## src/rtl/mem_stage.sv

```systemverilog
// Pipeline MEM stage: passes ALU results through and runs loads/stores as
// 1/2/4 little-endian byte accesses over a shared byte-wide RAM port.
`ifndef MEM_STAGE_DEFINES
`define MEM_STAGE_DEFINES
`define OpCodeLen 8
`define MEM_NOP   8'h00
`define EX_LB     8'h20
`define EX_LH     8'h21
`define EX_LW     8'h22
`define EX_LBU    8'h23
`define EX_LHU    8'h24
`define EX_SB     8'h25
`define EX_SH     8'h26
`define EX_SW     8'h27
`endif

module mem_stage (
  input  logic                  clk,
  input  logic                  rst,
  input  logic [`OpCodeLen-1:0] aluop_i,
  input  logic [4:0]            rd_addr_i,
  input  logic                  rd_enable_i,
  input  logic [31:0]           data_i,
  input  logic [31:0]           mem_addr_i,
  input  logic                  mem_gnt,
  input  logic [7:0]            mem_din,
  output logic                  mem_req,
  output logic [31:0]           mem_a,
  output logic [7:0]            mem_dout,
  output logic                  mem_wr,
  output logic [4:0]            rd_addr_o,
  output logic                  rd_enable_o,
  output logic [31:0]           wb_data_o,
  output logic                  stall_req
);

  typedef enum logic [1:0] {
    IDLE   = 2'd0,
    ACCESS = 2'd1,
    WAIT   = 2'd2,
    DONE   = 2'd3
  } state_t;

  function automatic logic is_load(input logic [`OpCodeLen-1:0] op);
    case (op)
      `EX_LB, `EX_LH, `EX_LW, `EX_LBU, `EX_LHU: is_load = 1'b1;
      default:                                  is_load = 1'b0;
    endcase
  endfunction

  function automatic logic is_store(input logic [`OpCodeLen-1:0] op);
    case (op)
      `EX_SB, `EX_SH, `EX_SW: is_store = 1'b1;
      default:                is_store = 1'b0;
    endcase
  endfunction

  // Index of the last byte of the access (N-1).
  function automatic logic [1:0] last_idx(input logic [`OpCodeLen-1:0] op);
    case (op)
      `EX_LB, `EX_LBU, `EX_SB: last_idx = 2'd0;
      `EX_LH, `EX_LHU, `EX_SH: last_idx = 2'd1;
      default:                 last_idx = 2'd3;
    endcase
  endfunction

  function automatic logic [31:0] extend(input logic [`OpCodeLen-1:0] op,
                                         input logic [31:0] b);
    case (op)
      `EX_LB:  extend = {{24{b[7]}}, b[7:0]};
      `EX_LH:  extend = {{16{b[15]}}, b[15:0]};
      `EX_LBU: extend = {24'd0, b[7:0]};
      `EX_LHU: extend = {16'd0, b[15:0]};
      default: extend = b;
    endcase
  endfunction

  state_t      state_r, next_state_s;
  logic [1:0]  cnt_r, next_cnt_s;
  logic [31:0] buf_r, next_buf_s;
  logic        load_s, store_s, mem_op_s;

  assign load_s   = is_load(aluop_i);
  assign store_s  = is_store(aluop_i);
  assign mem_op_s = load_s | store_s;

  // State, byte counter and load buffer registers.
  always_ff @(posedge clk) begin
    if (!rst) begin
      state_r <= IDLE;
      cnt_r   <= 2'd0;
      buf_r   <= 32'd0;
    end else begin
      state_r <= next_state_s;
      cnt_r   <= next_cnt_s;
      buf_r   <= next_buf_s;
    end
  end

  // Next-state logic; load bytes arrive one cycle after their address.
  always_comb begin
    next_state_s = state_r;
    next_cnt_s   = cnt_r;
    next_buf_s   = buf_r;
    case (state_r)
      IDLE: begin
        if (mem_op_s && mem_gnt) begin
          next_state_s = ACCESS;
          next_cnt_s   = 2'd0;
        end else begin
          next_state_s = IDLE;
        end
      end
      ACCESS: begin
        if (load_s && (cnt_r != 2'd0)) begin
          next_buf_s[{cnt_r - 2'd1, 3'b000} +: 8] = mem_din;
        end else begin
          next_buf_s = buf_r;
        end
        if (cnt_r == last_idx(aluop_i)) begin
          next_state_s = store_s ? DONE : WAIT;
        end else begin
          next_cnt_s = cnt_r + 2'd1;
        end
      end
      WAIT: begin
        next_buf_s[{last_idx(aluop_i), 3'b000} +: 8] = mem_din;
        next_state_s = DONE;
      end
      DONE: begin
        next_state_s = IDLE;
      end
      default: begin
        next_state_s = IDLE;
      end
    endcase
  end

  // Output decode; everything is held low while reset is asserted.
  always_comb begin
    mem_req     = 1'b0;
    mem_a       = 32'd0;
    mem_dout    = 8'd0;
    mem_wr      = 1'b0;
    rd_addr_o   = 5'd0;
    rd_enable_o = 1'b0;
    wb_data_o   = 32'd0;
    stall_req   = 1'b0;
    if (rst) begin
      rd_addr_o = rd_addr_i;
      case (state_r)
        IDLE: begin
          if (mem_op_s) begin
            stall_req = 1'b1;
            mem_req   = 1'b1;
          end else begin
            wb_data_o   = data_i;
            rd_enable_o = rd_enable_i;
          end
        end
        ACCESS: begin
          stall_req = 1'b1;
          mem_req   = 1'b1;
          mem_a     = mem_addr_i + {30'd0, cnt_r};
          if (store_s) begin
            mem_wr   = 1'b1;
            mem_dout = data_i[{cnt_r, 3'b000} +: 8];
          end else begin
            mem_wr   = 1'b0;
          end
        end
        WAIT: begin
          stall_req = 1'b1;
          mem_req   = 1'b1;
        end
        DONE: begin
          if (load_s) begin
            wb_data_o   = extend(aluop_i, buf_r);
            rd_enable_o = rd_enable_i;
          end else begin
            wb_data_o   = 32'd0;
            rd_enable_o = 1'b0;
          end
        end
        default: begin
          stall_req = 1'b0;
        end
      endcase
    end else begin
      rd_addr_o = 5'd0;
    end
  end

endmodule

```

## config.mk

```make
export PLATFORM = ihp-sg13g2
export DESIGN_NAME = mem_stage
export DESIGN_NICKNAME = d
export VERILOG_FILES = /design/src/rtl/mem_stage.sv
export SDC_FILE = /design/constraint.sdc
export NUM_CORES = 1
export LEC_CHECK = 0
export CORE_MARGIN = 22
export CORE_UTILIZATION = 40
export CTS_CLUSTER_SIZE = 4
export DETAILED_ROUTE_END_ITERATION = 7
export DONT_BUFFER_PORTS = 1
export GPL_TIMING_DRIVEN = 0
export PLACE_DENSITY = 0.61
export SLEW_MARGIN = 30
export SYNTH_ARGS = -nofsm -noshare
export SYNTH_HDL_FRONTEND = slang
export SYNTH_SLANG_ARGS = --single-unit
```

## constraint.sdc

```tcl
create_clock -name clk -period 1.3 [get_ports clk]
set_input_delay 0.13 -clock clk [delete_from_list [all_inputs] [get_ports clk]]
set_output_delay 0.13 -clock clk [all_outputs]
set_load 0.01 [all_outputs]
```

## ihp-sg13g2_excerpts/config.mk

```make
# Excerpt of ihp-sg13g2/config.mk
# A value set with ?= is a default, which the design's own settings replace.
export DONT_USE_CELLS += \
sg13g2_lgcp_1 \
sg13g2_sighold \
sg13g2_slgcp_1 \
sg13g2_dfrbp_2
export MIN_ROUTING_LAYER    ?= Metal2
export MAX_ROUTING_LAYER    ?= Metal5
```

## ihp-sg13g2_excerpts/tech.lef

```lef
# Excerpt of ihp-sg13g2/lef/sg13g2_tech.lef
LAYER Metal2
  TYPE ROUTING ;
  DIRECTION VERTICAL ;
  PITCH 0.48 ;
  WIDTH 0.20 ;
END Metal2
LAYER Metal3
  TYPE ROUTING ;
  DIRECTION HORIZONTAL ;
  PITCH 0.42 ;
  WIDTH 0.20 ;
END Metal3
LAYER Metal4
  TYPE ROUTING ;
  DIRECTION VERTICAL ;
  PITCH 0.48 ;
  WIDTH 0.20 ;
END Metal4
LAYER Metal5
  TYPE ROUTING ;
  DIRECTION HORIZONTAL ;
  PITCH 0.42 ;
  WIDTH 0.20 ;
END Metal5
# Excerpt of ihp-sg13g2/lef/sg13g2_stdcell.lef
SITE CoreSite
  CLASS CORE ;
  SIZE 0.48 BY 3.78 ;
END CoreSite
```

## ihp-sg13g2_excerpts/setRC.tcl

```tcl
# Excerpt of ihp-sg13g2/setRC.tcl
# kohm/um and pF/um, for estimates until the routed wires are extracted.
set_layer_rc -layer Metal2 -resistance 2.53519E-03 -capacitance 1.69121E-04
set_layer_rc -layer Metal3 -resistance 1.54329E-03 -capacitance 1.82832E-04
set_layer_rc -layer Metal4 -resistance 6.31424E-04 -capacitance 1.66454E-04
set_layer_rc -layer Metal5 -resistance 6.84051E-04 -capacitance 8.57431E-05
set_wire_rc -signal -resistance 2.07259E-03 -capacitance 1.73072E-04
set_wire_rc -clock -resistance 2.48603E-03 -capacitance 1.44812E-04
```

## ihp-sg13g2_excerpts/cells.lib

```liberty
/* An excerpt, not the whole library; the values are those that the flow read. Cells: for some kinds
   of gate, the type with the most total area after synthesis (run 1). It also covers part of the
   worst setup path after synthesis (run 1). Delay tables are given for some arcs of that path, cut
   to the rows and columns near its slews and loads. Further tables are examples, with their first
   few index points only. Everything else is left out. */
/* ihp-sg13g2/lib/sg13g2_stdcell_typ_1p20V_25C.lib */
library (sg13g2_stdcell_typ_1p20V_25C) {
  delay_model : table_lookup;
  capacitive_load_unit (1,pf);
  leakage_power_unit : "1pW";
  time_unit : "1ns";
  voltage_unit : "1V";
  nom_temperature : 25;
  nom_voltage : 1.2;
  operating_conditions (sg13g2_stdcell_typ_1p20V_25C) {
    process : 1;
    temperature : 25;
    voltage : 1.2;
  }
  power_lut_template (POWER_7x7ds1) {
    variable_1 : input_transition_time;
    variable_2 : total_output_net_capacitance;
  }
  lu_table_template (TIMING_DELAY_7x7ds1) {
    variable_1 : input_net_transition;
    variable_2 : total_output_net_capacitance;
  }
  power_lut_template (passive_POWER_7x1ds1) {
    variable_1 : input_transition_time;
  }
  cell (sg13g2_a21oi_1) {
    area : 9.072;
    cell_leakage_power : 114.477;
    pin (Y) {
      direction : "output";
      function : "!((A1*A2)+B1)";
      internal_power () {
        related_pin : "B1";
        rise_power (POWER_7x7ds1) {
          index_1 ("0.0186, 0.0966, 0.174");
          index_2 ("0.001, 0.0234");
          values ( \
            "0.00220478, 0.00264468", \
            "0.00214634, 0.00240001", \
            "0.00229774, 0.00232475" \
          );
        }
      }
    }
    pin (A1) {
      direction : "input";
      capacitance : 0.00301392;
    }
    pin (A2) {
      direction : "input";
      capacitance : 0.00304949;
    }
    pin (B1) {
      direction : "input";
      capacitance : 0.00287829;
    }
  }
  cell (sg13g2_buf_4) {
    area : 14.5152;
    pin (X) {
      direction : "output";
      function : "A";
      timing () {
        related_pin : "A";
        timing_sense : positive_unate;
        timing_type : combinational;
        cell_fall (TIMING_DELAY_7x7ds1) {
          index_1 ("0.0186, 0.0966, 0.174");
          index_2 ("0.001, 0.0936");
          values ( \
            "0.0624446, 0.126646", \
            "0.0998451, 0.165055", \
            "0.124525, 0.191821" \
          );
        }
      }
    }
    pin (A) {
      direction : "input";
      capacitance : 0.00370215;
    }
  }
  cell (sg13g2_dfrbpq_1) {
    area : 48.9888;
    cell_leakage_power : 510.516;
    pin (Q) {
      direction : "output";
      function : "IQ";
    }
    pin (CLK) {
      direction : "input";
      capacitance : 0.00276968;
      internal_power () {
        rise_power (passive_POWER_7x1ds1) {
          index_1 ("0.0186, 0.0966");
          values ( \
            "0.0110468, 0.0106605" \
          );
        }
      }
    }
    pin (D) {
      direction : "input";
      capacitance : 0.00141962;
    }
    pin (RESET_B) {
      direction : "input";
      capacitance : 0.00508666;
    }
    ff (IQ,IQN) {
      clear : "RESET_B'";
      clocked_on : "CLK";
      next_state : "D";
    }
  }
  cell (sg13g2_nand2_1) {
    area : 7.2576;
    cell_leakage_power : 81.2456;
    pin (Y) {
      direction : "output";
      function : "!(A*B)";
    }
    pin (A) {
      direction : "input";
      capacitance : 0.00288593;
    }
    pin (B) {
      direction : "input";
      capacitance : 0.00297812;
    }
  }
  cell (sg13g2_nand2_2) {
    area : 10.8864;
    pin (Y) {
      direction : "output";
      function : "!(A*B)";
      timing () {
        related_pin : "B";
        timing_sense : negative_unate;
        timing_type : combinational;
        cell_fall (TIMING_DELAY_7x7ds1) {
          index_1 ("0.0186, 0.0966");
          index_2 ("0.001, 0.0468");
          values ( \
            "0.0335398, 0.133185", \
            "0.0573555, 0.170153" \
          );
        }
      }
    }
    pin (A) {
      direction : "input";
      capacitance : 0.00559162;
    }
    pin (B) {
      direction : "input";
      capacitance : 0.00571313;
    }
  }
  cell (sg13g2_nor3_2) {
    area : 16.3296;
    pin (Y) {
      direction : "output";
      function : "!(A+B+C)";
      timing () {
        related_pin : "A";
        timing_sense : negative_unate;
        timing_type : combinational;
        cell_rise (TIMING_DELAY_7x7ds1) {
          index_1 ("0.0186, 0.0966, 0.174");
          index_2 ("0.001, 0.0468");
          values ( \
            "0.0698204, 0.274513", \
            "0.0948904, 0.301871", \
            "0.109775, 0.323608" \
          );
        }
      }
    }
    pin (A) {
      direction : "input";
      capacitance : 0.00575969;
    }
    pin (B) {
      direction : "input";
      capacitance : 0.0057518;
    }
    pin (C) {
      direction : "input";
      capacitance : 0.00557185;
    }
  }
  cell (sg13g2_o21ai_1) {
    area : 9.072;
    cell_leakage_power : 126.64;
    pin (Y) {
      direction : "output";
      function : "!((A1+A2)*B1)";
      timing () {
        related_pin : "A1";
        timing_sense : negative_unate;
        timing_type : combinational;
        cell_rise (TIMING_DELAY_7x7ds1) {
          index_1 ("0.0186, 0.0966, 0.174");
          index_2 ("0.001, 0.0234");
          values ( \
            "0.0668415, 0.223627", \
            "0.0953483, 0.256032", \
            "0.113884, 0.283765" \
          );
        }
      }
    }
    pin (A1) {
      direction : "input";
      capacitance : 0.00337155;
    }
    pin (A2) {
      direction : "input";
      capacitance : 0.0033406;
    }
    pin (B1) {
      direction : "input";
      capacitance : 0.00320963;
    }
  }
  cell (sg13g2_or4_1) {
    area : 14.5152;
    pin (X) {
      direction : "output";
      function : "(A+B+C+D)";
      timing () {
        related_pin : "D";
        timing_sense : positive_unate;
        timing_type : combinational;
        cell_fall (TIMING_DELAY_7x7ds1) {
          index_1 ("0.0186, 0.0966, 0.174");
          index_2 ("0.001, 0.0234");
          values ( \
            "0.140717, 0.227439", \
            "0.166576, 0.253652", \
            "0.190548, 0.278023" \
          );
        }
      }
    }
    pin (A) {
      direction : "input";
      capacitance : 0.00258785;
    }
    pin (B) {
      direction : "input";
      capacitance : 0.00249715;
    }
    pin (C) {
      direction : "input";
      capacitance : 0.00246439;
    }
    pin (D) {
      direction : "input";
      capacitance : 0.00238229;
    }
  }
}
```

# ---- Word-level counts from Yosys, hierarchy flattened
# Cells that the tools add are included.
# W data, S select, Z words.
dict set report word_totals {
  register_bits 36
  inputBits 89
  out_inout_bits 81
}
dict set report op_classes {
  add_sub_neg 5
  eq_ne 16
  shift 5
  n_mux 37
  n_bitwise 1
  reduce_logical 13
}
# operator n
set op_table {}
lappend op_table {{$mux W32} 6}
lappend op_table {{$pmux W32 S2} 2}
lappend op_table {{$pmux W32 S4} 1}
lappend op_table {{$bwmux W32} 2}
lappend op_table {{$eq A8 B6 Y1 const B} 8}
lappend op_table {{$shift A8 B7 Y32 const A} 2}
lappend op_table {{$shiftx A8 B7 Y32} 2}
lappend op_table {{$add A32 B2 Y32} 1}
lappend op_table {{$shiftx A32 B6 Y8} 1}
lappend op_table {{$mux W8} 3}
lappend op_table {{$neg A5 Y7} 2}
lappend op_table {{$mux W1} 12}
lappend op_table {{$mux W2} 5}
lappend op_table {{$reduce_or A3 Y1} 3}
lappend op_table {{$ne A2 B2 Y1 const B} 4}
lappend op_table {{$pmux W2 S2} 2}
lappend op_table {{$pmux W2 S4} 1}
lappend op_table {{$reduce_bool A2 Y1} 3}
lappend op_table {{$mux W5} 1}
lappend op_table {{$reduce_or A5 Y1} 1}
lappend op_table {{$eq A2 B2 Y1 const B} 2}
lappend op_table {{$pmux W1 S2} 2}
lappend op_table {{$reduce_and A3 Y1} 1}
lappend op_table {{$add A2 B1 Y2 const B} 1}
lappend op_table {{other kinds (8)} 9}

# ---- Logic depth before layout (Yosys ltp)
# Gate-level depths: netlist (run 1).
dict set report depth {
  ltp_word 8
  mapped_depth 8
  mapped_depth_nobuf 5
}

# ---- Least setup slack after synthesis (run 1)
# OpenSTA, ideal clock, no wires.
dict set report synth_timing {
  kind {input to output}
  from {in aluop_i[7]}
  to {out wb_data_o[11]}
  arrival_time_ns 1.022
  required_time_ns 1.170
  slack_ns 0.148
  cell_stages 8
  cell_sequence {nand2b_2 -> or4_1 -> buf_4 -> nor3_2 -> buf_4 -> nand2_2 -> buf_4 -> o21ai_1}
}
dict set report synth_via {
  elab_chain_cells 7
  elab_cells_between_ends 18
  classes_between {eq/ne: 8; mux: 7; bitwise: 1; reduce/logical: 2}
}
# element line
set synth_rtl {}
lappend synth_rtl {{start, declared} 20} ;# input logic [`OpCodeLen-1:0] aluop_i,
lappend synth_rtl {{$eq A8 B6 Y1 (on tied branches)} {45, 69, 52}}
lappend synth_rtl {{$reduce_or A5 Y1 / $reduce_or A3 Y1 (equally long branches)} {45, 52}}
lappend synth_rtl {{$mux W1 (on tied branches)} {45, 52}}
lappend synth_rtl {{$or A1 B1 Y1} 85} ;# assign mem_op_s = load_s | store_s;
lappend synth_rtl {{$mux W32} 153} ;# if (mem_op_s) begin
lappend synth_rtl {{$pmux W32 S2 (*)} 151} ;# case (state_r)
lappend synth_rtl {{$mux W32 (*)} 149} ;# if (rst) begin
lappend synth_rtl {{end, declared} 33} ;# output logic [31:0] wb_data_o,
# Every way passes the cells marked *; elsewhere a longest branch is shown, timed or not.

# ---- Worst setup path in the final report (run 1)
dict set report layout_timing {
  from {reg cnt_r[1]}
  to {out mem_a[6]}
}
dict set report layout_via {
  elab_chain_cells 3
}
# element line
set layout_rtl {}
lappend layout_rtl {{start, declared} 79} ;# logic [1:0] cnt_r, next_cnt_s;
lappend layout_rtl {{start signal, assigned} 95} ;# cnt_r <= next_cnt_s;
lappend layout_rtl {{$add A32 B2 Y32} 164} ;# mem_a = mem_addr_i + {30'd0, cnt_r};
lappend layout_rtl {{$mux W32} 151}
lappend layout_rtl {{$mux W32} 149}
lappend layout_rtl {{end, declared} 28} ;# output logic [31:0] mem_a,
# No other way between the ends.

# ---- Use of the excerpt's cells after synthesis (run 1)
# lib_cell n area_um2
set synth_cells_by_type {}
lappend synth_cells_by_type {dfrbpq_1 36 1763.6}
lappend synth_cells_by_type {a21oi_1 56 508.0}
lappend synth_cells_by_type {nand2_1 56 406.4}
lappend synth_cells_by_type {o21ai_1 40 362.9}
lappend synth_cells_by_type {buf_4 10 145.2}
lappend synth_cells_by_type {nor3_2 4 65.3}
lappend synth_cells_by_type {nand2_2 3 32.7}
lappend synth_cells_by_type {or4_1 1 14.5}
lappend synth_cells_by_type {{other types (28)} 281 3105.9}
lappend synth_cells_by_type {{all cells} 487 6404.5}

# ---- Cell delays on the worst setup path before layout (run 1)
# OpenSTA, ideal clock, no wires.
dict set report synth_launch {
  kind {input to output}
  port_arrival_ns 0.1300
}
# lib_cell arc edges input_slew_ns load_cap_pF arc_delay_ns out_arrival_ns
set synth_path_arcs {}
lappend synth_path_arcs {nand2b_2 {A_N -> Y} {fall -> fall} 0.0000 0.0076 0.0902 0.2202}
lappend synth_path_arcs {or4_1 {D -> X} {fall -> fall} 0.0386 0.0036 0.1572 0.3774}
lappend synth_path_arcs {buf_4 {A -> X} {fall -> fall} 0.0438 0.0281 0.0934 0.4708}
lappend synth_path_arcs {nor3_2 {A -> Y} {fall -> rise} 0.0368 0.0039 0.0885 0.5592}
lappend synth_path_arcs {buf_4 {A -> X} {rise -> rise} 0.0684 0.0344 0.1250 0.6842}
lappend synth_path_arcs {nand2_2 {B -> Y} {rise -> fall} 0.0523 0.0202 0.0880 0.7722}
lappend synth_path_arcs {buf_4 {A -> X} {fall -> fall} 0.0731 0.0328 0.1108 0.8831}
lappend synth_path_arcs {o21ai_1 {A1 -> Y} {fall -> rise} 0.0410 0.0100 0.1385 1.0215}
dict set report synth_capture {
  arrival_time_ns 1.0215
  required_time_ns 1.1700
  slack_ns 0.1485
}

==> results of run 1 <==
[metal layers]
layer | wire, um | vias to the layer above
Metal2 | 10900 | 1922
Metal5 | 11 | -
Metal4 | 675 | 2
Metal1 | - | 1964
Metal3 | 10700 | 135
[flip-flops by register name, summed over array words and instances (netlist names)]
| signal | flops |
|---|---|
| buf_r | 32 |
| cnt_r | 2 |
| state_r | 2 |
[synth_stat cells (2+ instances only)]
cell type / n
sg13g2_a21o_1: 4
sg13g2_buf_1: 19
sg13g2_nand4_1: 14
sg13g2_a21oi_1: 56
sg13g2_and3_1: 3
sg13g2_nor3_1: 3
sg13g2_nand2_1: 56
sg13g2_buf_2: 11
sg13g2_nand2b_1: 22
sg13g2_nor2_1: 49
sg13g2_dfrbpq_1: 36
sg13g2_buf_4: 10
sg13g2_and2_1: 27
sg13g2_nor4_2: 5
sg13g2_or3_1: 5
sg13g2_nand2_2: 3
sg13g2_a221oi_1: 3
sg13g2_xor2_1: 21
sg13g2_a22oi_1: 9
sg13g2_a21oi_2: 2
sg13g2_nor3_2: 4
sg13g2_mux4_1: 8
sg13g2_buf_8: 2
sg13g2_nand3_1: 26
sg13g2_mux2_1: 10
sg13g2_o21ai_1: 40
sg13g2_xnor2_1: 9
sg13g2_inv_1: 8
sg13g2_nand3b_1: 2
sg13g2_nor2b_1: 14
[critical path, delay by kind of cell, from the launching register on]
kind            cells  cell delay, ns
simple gates        3            0.40
xor+xnor            1            0.16
flops               1            0.20
buf+inv             4            0.35
compound gates      1            0.10
[per-stage QoR]
step / area, um2 / instances / power [W]
global route: 8570 / 631 / 0.00241
floorplan: 6660 / 522 / 0.00170
finish: 8570 / 631 / 0.00233
global placement: 6660 / 522 / 0.00175
detailed placement: 6910 / 556 / 0.00176
CTS: 8110 / 617 / 0.00233
[final cells by class]
cell class / count / area (um2) / area share, %
Multi-Input combinational cell: 400 / 4420 / 51.5
Sequential cell: 36 / 1770 / 20.6
Timing Repair Buffer: 97 / 1360 / 15.8
Buffer: 41 / 562 / 6.56
Tie cell: 36 / 261 / 3.05
Clock buffer: 9 / 131 / 1.52
Inverter: 8 / 56.2 / 0.656
Clock inverter: 4 / 21.8 / 0.254
[logic make-up after synthesis]
group | synth area share (%)
AND/OR/NAND/NOR | 33.5
AO/OA/AOI/OAI | 17.0
XOR/XNOR | 6.80
other | 0.113
buffers and inverters | 7.39
flip-flops | 27.5
multiplexers | 7.59
[repair_timing]
item,CTS,global route
setup buffers,50,16
setup endpoints to repair,107,106
endpoints found under the hold margin,2,1
pin swaps,67,48
hold buffers,2,1
resized for setup,131,57
[where the power goes]
| group | internal (W) | switching [W] |
|---|---|---|
| clock network | 0.000263 | 0.000276 |
| registers | 0.00150 | 0.000000399 |
| logic | 0.000122 | 0.000174 |
[worst max-delay path by stage]
stage | slack, ns | from | to
CTS | -0.22 | state_r[0]$_SDFFE_PN0P_ | wb_data_o[29]
detailed placement | -0.52 | aluop_i[0] | wb_data_o[29]
floorplan | 0.15 | aluop_i[7] | wb_data_o[11]
global placement | -0.06 | aluop_i[7] | stall_req
global route | -0.35 | cnt_r[1]$_SDFFE_PN0P_ | mem_a[27]
finish | -0.25 | cnt_r[1]$_SDFFE_PN0P_ | mem_a[6]
==> results.toml, run 1 <==
[worst_setup_path]
cp.required_ns = 1.17
worstReg2RegStart = "state_r[1]$_SDFFE_PN0P_"
timing.reg2reg.worst_path_depth = 10
criticalPathCategory = "reg -> out"
critical_path.max_stage_delay_ns = 0.20
worstSetupStartpointType = "flop"
regToRegSetupSlack_ns = 0.06
cell_with_the_largest_stage_delay_on_the_worst_path = "sg13g2_dfrbpq_2"
worstPathMaxFanout = 8
worstPathArrival_ns = 1.42
critical_path.cell_chain = "buf_1, a22oi_1, nor3_2, buf_2, buf_8, buf_16, nand3_1, xor2_1, nor2_2"
crit-reg2reg-capture = "buf_r[4]$_SDFFE_PN0P_"
end_kind = "output pin"

[final_layout]
mostFrequentLayoutCell = "sg13g2_buf_1"
layout.cells.most_common_list = "sg13g2_buf_1, sg13g2_a21oi_1, sg13g2_nand2_1"
fillers = 900
final_layout_size_suffix_gt1_share_pct = 27.1
num_antenna_cells = 0
final_net_count = 718
utilization_of_the_core_after_routing_pct = 54.5
synthToLayoutAreaGrowth_pct = 33.9

[hold_path]
worstHoldStart = "mem_din[0]"
whs_path_depth = 2
hold_critical_path_endpoint = "buf_r[24]$_SDFFE_PN0P_"
hold_class = "in -> reg"

[detailed_routing]
remaining_drc_errors = 0
wl_um = 22300
firstDrtPassIters = 4
route.detailed.vias_per_inst = 6.38
num_vias = 4023
final_antenna_net_count = 0
first_iter_violations = 239
post_drt_wl_per_cell_um = 35.4

[clock_network]
cts.path.max_buffers = 2
clkLatencyLatePin_ns = 0.23
clk_pin_slew_worst_setup_hold_paths_ns = 0.04
clock_sink_count = 36
clockRootBuffer = "sg13g2_buf_4"
cts_htree_levels = 3
cts_tree = "done"
cts-buffers-inserted = 9

[global_route]
grt_max_degree = 9
metal3_usage_pct = 16.3
antenna_violations_before_repair = 0
grtUsagemetal2_pct = 23.7
grt.metal4_usage_pct = 0
global_route.peak_usage_layer = "Metal2"
grt_usage_pct = 9.78
grt_pass1_wl_um = 30700
grt_pass1_vias = 3821
gr-total-overflow = 0

[sta]
final_period_minus_worst_setup_slack_ns = 1.55
setup_slack_ns = -0.252
actual_slew_at_the_worst_max_slew_pin_ns = 0.380
timing.final.hold_violations = 0
pins_over_their_fanout_limit = 0
finalCritPeriodShare_pct = 119
finClkSkew_ns = 0.00652
hold_ws_ns = 0.0107
maximum_clock_frequency_mhz = 644
rsz0062_at_grt = "yes"
tns_ns = -6.74
slew_violations = 0
maxSlewHeadroom_pct = 84.9
setup_violations = 56

[yosys]
syn-cell-area_um2 = 6400
dominantRegCellSynth = "sg13g2_dfrbpq_1"
synth.largest_area_cell = "sg13g2_dfrbpq_1"
synth.top_cell.area_share_pct = 27.5
avgSynthCellArea_um2 = 13.2
synthesis.instances = 487
synth_top_cells_by_area = "sg13g2_dfrbpq_1, sg13g2_a21oi_1, sg13g2_nand2_1"
synth_sequential_area_ratio_pct = 27.5
yosys_warnings = 1
yosysUniqueCellTypes = 36
postSynthRegisterBits = 36

[flow_run]
max_cap_viol_count = 0

[floorplan]
die_boundary_height_um = 171
num_rows = 33
initial_core_util_pct = 40.7
floorplan.die.width_um = 171
tapcell.inserted = 0
floorplan.io_pins = 170
design.die.area_um2 = 29100
placeableCoreArea_um2 = 15700

[status]
status = "complete, but fails checks"
failed_checks = "negative setup slack"

[placement]
buffer_ports.inserted = 0
gp_congestion = 0.616
placement.setup.worst_slack_ns = -0.525
dp.final_hpwl_um = 17500

[pwr]
vdd_ir_drop_max_v = 0.00726
power.static_leakage_nw = 503
p_per_area_nw_per_um2 = 272
No activity file was read; power rests on OpenSTA's default activity.
==> run 2, diff against run 1 <==
- PLACE_DENSITY: 0.61 -> 0.63
==> run 2 against run 1 <==
- the run still ends with negative setup slack unresolved
- critical path depth unchanged
- total power up 1.7%
- die area unchanged
- design area up 1.7%
- core utilization up 0.93 points
- flip-flop and latch count unchanged
- setup slack better by 0.089 ns
- non-clock buffer count up 12
- register-to-register slack about the same
- critical endpoint is now mem_a[16]
- largest power group unchanged
- highest routed layer unchanged
==> results.toml, run 2 (synthesis gave the netlist of run 1 again) <==
[pwr]
power.switching_w = 0.000473
p_per_area_nw_per_um2 = 272
power.static_leakage_nw = 497
combPwrFrac_pct = 13.6
power_w = 0.00237
portion_of_total_power_attributed_to_the_clock_network_pct = 23.4
internal_power_w = 0.00190
sw_frac_of_total_pct = 19.9
vdd_ir_drop_max_v = 0.00556
p_seq_share_pct = 63.1

[final_layout]
synthToLayoutAreaGrowth_pct = 36.2
final_net_count = 730
reg.largest.list = "buf_r (32), cnt_r (2), state_r (2)"
layout.cells.most_common_list = "sg13g2_buf_1, sg13g2_a21oi_1, sg13g2_nand2_1"
final_layout_size_suffix_gt1_share_pct = 28.1
design_area_um2 = 8720
mostFrequentLayoutCell = "sg13g2_buf_1"
max_ffs_per_register = 32
num_antenna_cells = 0
regMostFlops = "buf_r"
fillers = 889

[global_route]
grt_max_degree = 11
gr-total-overflow = 0
grtUsagemetal2_pct = 23.3
grt_pass1_wl_um = 30300
grt_usage_pct = 9.58
metal3_usage_pct = 15.8
antenna_violations_before_repair = 0
grt_pass1_vias = 3886
grt.metal4_usage_pct = 0.0314
global_route.peak_usage_layer = "Metal2"

[clock_network]
cts_tree = "done"
cts_htree_levels = 3
clockRootBuffer = "sg13g2_buf_4"
clkLatencyLatePin_ns = 0.23
cts-buffers-inserted = 9
clock_sink_count = 36
clk_pin_slew_worst_setup_hold_paths_ns = 0.04
cts.path.max_buffers = 2

[sta]
actual_slew_at_the_worst_max_slew_pin_ns = 0.290
maximum_clock_frequency_mhz = 684
finalCritPeriodShare_pct = 113
setup_slack_ns = -0.163
pins_over_their_fanout_limit = 0
hold_ws_ns = 0.00341
final_period_minus_worst_setup_slack_ns = 1.46
maxSlewHeadroom_pct = 88.4
rsz0062_at_grt = "yes"
slew_violations = 0
timing.final.hold_violations = 0
setup_violations = 56
finClkSkew_ns = 0.00742

[worst_setup_path]
crit-reg2reg-capture = "buf_r[23]$_SDFFE_PN0P_"
worstSetupStartpointType = "flop"
cp.required_ns = 1.17
worstPathMaxFanout = 7
end_kind = "output pin"
criticalPathCategory = "reg -> out"
worstPathArrival_ns = 1.33
worstReg2RegStart = "state_r[0]$_SDFFE_PN0P_"
timing.reg2reg.worst_path_depth = 10
regToRegSetupSlack_ns = 0.05

[flow_run]
max_cap_viol_count = 0

[floorplan]
die_boundary_height_um = 171
floorplan.die.width_um = 171
floorplan.io_pins = 170
initial_core_util_pct = 40.7
tapcell.inserted = 0
design.die.area_um2 = 29100
num_rows = 33
placeableCoreArea_um2 = 15700

[hold_path]
hold_class = "in -> reg"
whs_path_depth = 2
worstHoldStart = "mem_din[1]"
hold_critical_path_endpoint = "buf_r[25]$_SDFFE_PN0P_"

[detailed_routing]
post_drt_wl_per_cell_um = 34.4
metal3_routed_length_um = 10300
final_antenna_net_count = 0
first_iter_violations = 269
wl_um = 22100
remaining_drc_errors = 0
post_route_metal2_wirelength_um = 10800
firstDrtPassIters = 4
metal4_layer_wire_length_in_the_routed_design_um = 1010
route.detailed.vias_per_inst = 6.32
num_vias = 4066

[status]
failed_checks = "negative setup slack"
status = "complete, but fails checks"

[placement]
buffer_ports.inserted = 0
dp.final_hpwl_um = 17200
dpl_cell_area_um2 = 6900
gp_congestion = 0.644
==> run 2: power by group through the flow <==
stage | combinational, W | sequential (W) | clock [W]
CTS | 0.000287 | 0.00150 | 0.000557
detailed placement | 0.000249 | 0.00151 | 0
global placement | 0.000234 | 0.00151 | 0
floorplan | 0.000187 | 0.00151 | 0
finish | 0.000322 | 0.00150 | 0.000554
global route | 0.000347 | 0.00149 | 0.000598
==> run 2: worst max-delay path, stage by stage (launching register included) <==
cell	delay, ns
sg13g2_dfrbpq_2	0.20
sg13g2_buf_8	0.07
sg13g2_buf_16	0.06
sg13g2_nor2_2	0.03
sg13g2_buf_2	0.08
sg13g2_nor4_2	0.11
sg13g2_buf_2	0.14
sg13g2_nand4_1	0.18
sg13g2_xor2_1	0.15
sg13g2_nor2_2	0.09
==> run 2: worst max path at each step <==
stage                                  from       endpoint  slack (ns)  depth (start not counted)
detailed placement               aluop_i[0]  wb_data_o[13]       -0.55                         11
CTS                 state_r[0]$_SDFFE_PN0P_  wb_data_o[13]       -0.25                         11
floorplan                        aluop_i[7]  wb_data_o[11]        0.15                          8
global placement                 aluop_i[7]      stall_req       -0.08                          7
global route          cnt_r[1]$_SDFFE_PN0P_      mem_a[23]       -0.24                          9
finish                cnt_r[1]$_SDFFE_PN0P_      mem_a[16]       -0.16                          9
==> run 2: area by class of cell <==
cell class | count | area [um2] | share of cell area, %
multi-input combinational | 400 | 4440 | 50.9
sequential | 36 | 1770 | 20.3
timing repair buffer | 110 | 1490 | 17.1
buffer | 40 | 562 | 6.45
tie | 36 | 261 | 3.00
clock buffer | 9 | 131 | 1.50
inverter | 8 | 45.4 | 0.520
clock inverter | 4 | 21.8 | 0.250
==> run 2: timing repair <==
action | CTS | global route
endpoints found under the hold margin | 3 | 9
gates resized for setup | 126 | 79
pin swaps | 56 | 46
setup endpoints to repair | 106 | 90
hold buffers | 3 | 6
setup buffers | 44 | 34
==> run 2: stage by stage <==
stage / TNS [ns] / worst slack, ns / util (%) / cells
after floorplan: 0 / 0.148 / - / 522
after global placement: -1.63 / -0.0810 / 42.3 / 522
after detailed placement: -24.94 / -0.547 / 43.8 / 555
after CTS: -10.04 / -0.250 / 50.8 / 613
after global routing: -10.50 / -0.244 / 55.4 / 643
final: -5.28 / -0.163 / 55.4 / 643
==> run 2: routing by layer <==
layer   vias to the layer above  part of all wire [%]
Metal1                     1990                     -
Metal2                     1916                    49
Metal3                      158                    47
Metal4                        2                   4.5
Metal5                        -                 0.032
==> run 3, diff against run 2 <==
- CORE_UTILIZATION: 40 -> 30
- PLACE_DENSITY: 0.63 -> 0.51
==> run 3 against run 2 <==
- the run still ends with negative setup slack unresolved
- global-route usage is 1.7 points lower
- clock skew is 0.0036 ns lower
- flip-flop and latch count unchanged
- combinational power shrank 8.7%
- cell count shrank 0.62%
- die area up 24%
- setup slack got worse by 0.0031 ns
==> results.toml, run 3 (synthesis gave the netlist of run 1 again) <==
[worst_setup_path]
worstPathMaxFanout = 8
worstSetupStartpointType = "primary input"
criticalPathCategory = "in -> out"
crit_start = "mem_addr_i[15]"
worstPathArrival_ns = 1.34
end_kind = "output pin"
worstReg2RegStart = "state_r[1]$_SDFFE_PN0P_"
cp.required_ns = 1.17

[pwr]
internal_power_w = 0.00214
portion_of_total_power_attributed_to_the_clock_network_pct = 32.2
combPwrFrac_pct = 11.1
power_w = 0.00265
vdd_ir_drop_max_v = 0.0109
sw_frac_of_total_pct = 19.2
p_per_area_nw_per_um2 = 310
p_seq_share_pct = 56.7
power.switching_w = 0.000509
power.static_leakage_nw = 820

[sta]
timing.final.hold_violations = 0
slew_violations = 0
maximum_clock_frequency_mhz = 682
finClkSkew_ns = 0.00382
setup_violations = 54
final_period_minus_worst_setup_slack_ns = 1.47
pins_over_their_fanout_limit = 0
actual_slew_at_the_worst_max_slew_pin_ns = 0.314
finalCritPeriodShare_pct = 113
setup_slack_ns = -0.166
rsz0062_at_grt = "yes"
maxSlewHeadroom_pct = 87.5
tns_ns = -3.79

[placement]
buffer_ports.inserted = 0
dp.final_hpwl_um = 18100
dp.cells = 555
gp_congestion = 0.631

[floorplan]
tapcell.inserted = 0
placeableCoreArea_um2 = 21000
die_boundary_height_um = 190
floorplan.io_pins = 170
num_rows = 38
floorplan.die.width_um = 190
initial_core_util_pct = 30.6
design.die.area_um2 = 36100

[final_layout]
utilization_of_the_core_after_routing_pct = 40.8
layout.cells.most_common_list = "sg13g2_buf_1, sg13g2_a21oi_1, sg13g2_nand2_1"
mostFrequentLayoutCell = "sg13g2_buf_1"
num_antenna_cells = 0
synthToLayoutAreaGrowth_pct = 33.7
final_net_count = 726
reg.largest.list = "buf_r (32), cnt_r (2), state_r (2)"
final_layout_size_suffix_gt1_share_pct = 25.7
fillers = 1355
max_ffs_per_register = 32
instances_no_fill = 639
regMostFlops = "buf_r"

[global_route]
grt_pass1_vias = 3835
grt_usage_pct = 7.93
gr-total-overflow = 0
grt_pass1_wl_um = 30900
antenna_violations_before_repair = 0
grt_max_degree = 11

[status]
failed_checks = "negative setup slack"
status = "complete, but fails checks"

[detailed_routing]
final_antenna_net_count = 0
firstDrtPassIters = 4
wl_um = 22400
post_drt_wl_per_cell_um = 35.1
route.detailed.vias_per_inst = 6.19
first_iter_violations = 169
num_vias = 3955
remaining_drc_errors = 0

[clock_network]
clk_pin_slew_worst_setup_hold_paths_ns = 0.03
cts.path.max_buffers = 2
clockRootBuffer = "sg13g2_buf_8"
clock_sink_count = 36
cts-buffers-inserted = 9
postCtsHoldBufs = 0
cts_htree_levels = 3
cts_tree = "done"
clkLatencyLatePin_ns = 0.18

[flow_run]
max_cap_viol_count = 0

[hold_path]
hold_class = "in -> reg"
worstHoldStart = "mem_din[5]"
==> run 3: path summary, 6_finish.rpt <==
kind                       endpoint  slack [ns]  cells past startpoint
min          buf_r[21]$_SDFFE_PN0P_        0.05                      2
max reg2reg   buf_r[4]$_SDFFE_PN0P_        0.03                     11
max                       mem_a[28]       -0.17                     10
min reg2reg   buf_r[5]$_SDFFE_PN0P_        0.31                      2
==> run 3: per-layer routing <==
layer	global-route usage [%]	vias to the layer above	share of wire [%]	wire length (um)
Metal5	0	-	0	0
Metal4	0	0	3.3	739
Metal3	13.2	96	47	10500
Metal2	19.2	1883	50	11200
Metal1	-	1976	-	-
==> run 3: final cells by class <==
class | instances | area (um2) | area share (%)
Multi-Input combinational cell | 400 | 4410 | 51.5
Buffer | 41 | 582 | 6.80
Inverter | 8 | 45.4 | 0.530
Clock buffer | 9 | 212 | 2.48
Clock inverter | 4 | 21.8 | 0.254
Sequential cell | 36 | 1770 | 20.6
Timing Repair Buffer | 105 | 1260 | 14.8
Tie cell | 36 | 261 | 3.05
==> run 3: per-stage QoR <==
stage                     cell area [um2]  worst slack [ns]  hold slack [ns]
after floorplan                      6660             0.148            0.229
after global placement               6660            -0.116            0.236
after detailed placement             6900            -0.534            0.238
after CTS                            7910            -0.209           0.0450
after global routing                 8560            -0.266           0.0432
final                                8560            -0.166           0.0539
==> run 3: critical path, stage by stage <==
cell,delay (ns)
sg13g2_nand4_1,0.13
sg13g2_nor4_2,0.16
sg13g2_buf_2,0.12
sg13g2_buf_1,0.16
sg13g2_nand4_1,0.15
sg13g2_buf_4,0.10
sg13g2_buf_8,0.07
sg13g2_buf_1,0.07
sg13g2_or3_1,0.14
sg13g2_a21oi_2,0.09
==> run 3: power groups by stage <==
stage | clock network [W] | logic, W | registers, W
finish | 0.000854 | 0.000294 | 0.00150
global route | 0.000897 | 0.000323 | 0.00150
CTS | 0.000862 | 0.000276 | 0.00150
detailed placement | 0 | 0.000252 | 0.00151
global placement | 0 | 0.000237 | 0.00151
floorplan | 0 | 0.000187 | 0.00151
==> run 3: repair_timing <==
item | CTS | global route
setup endpoints to repair | 99 | 95
pin swaps | 47 | 42
endpoints found under the hold margin | 0 | 0
setup buffers | 34 | 43
gates resized for setup | 101 | 70
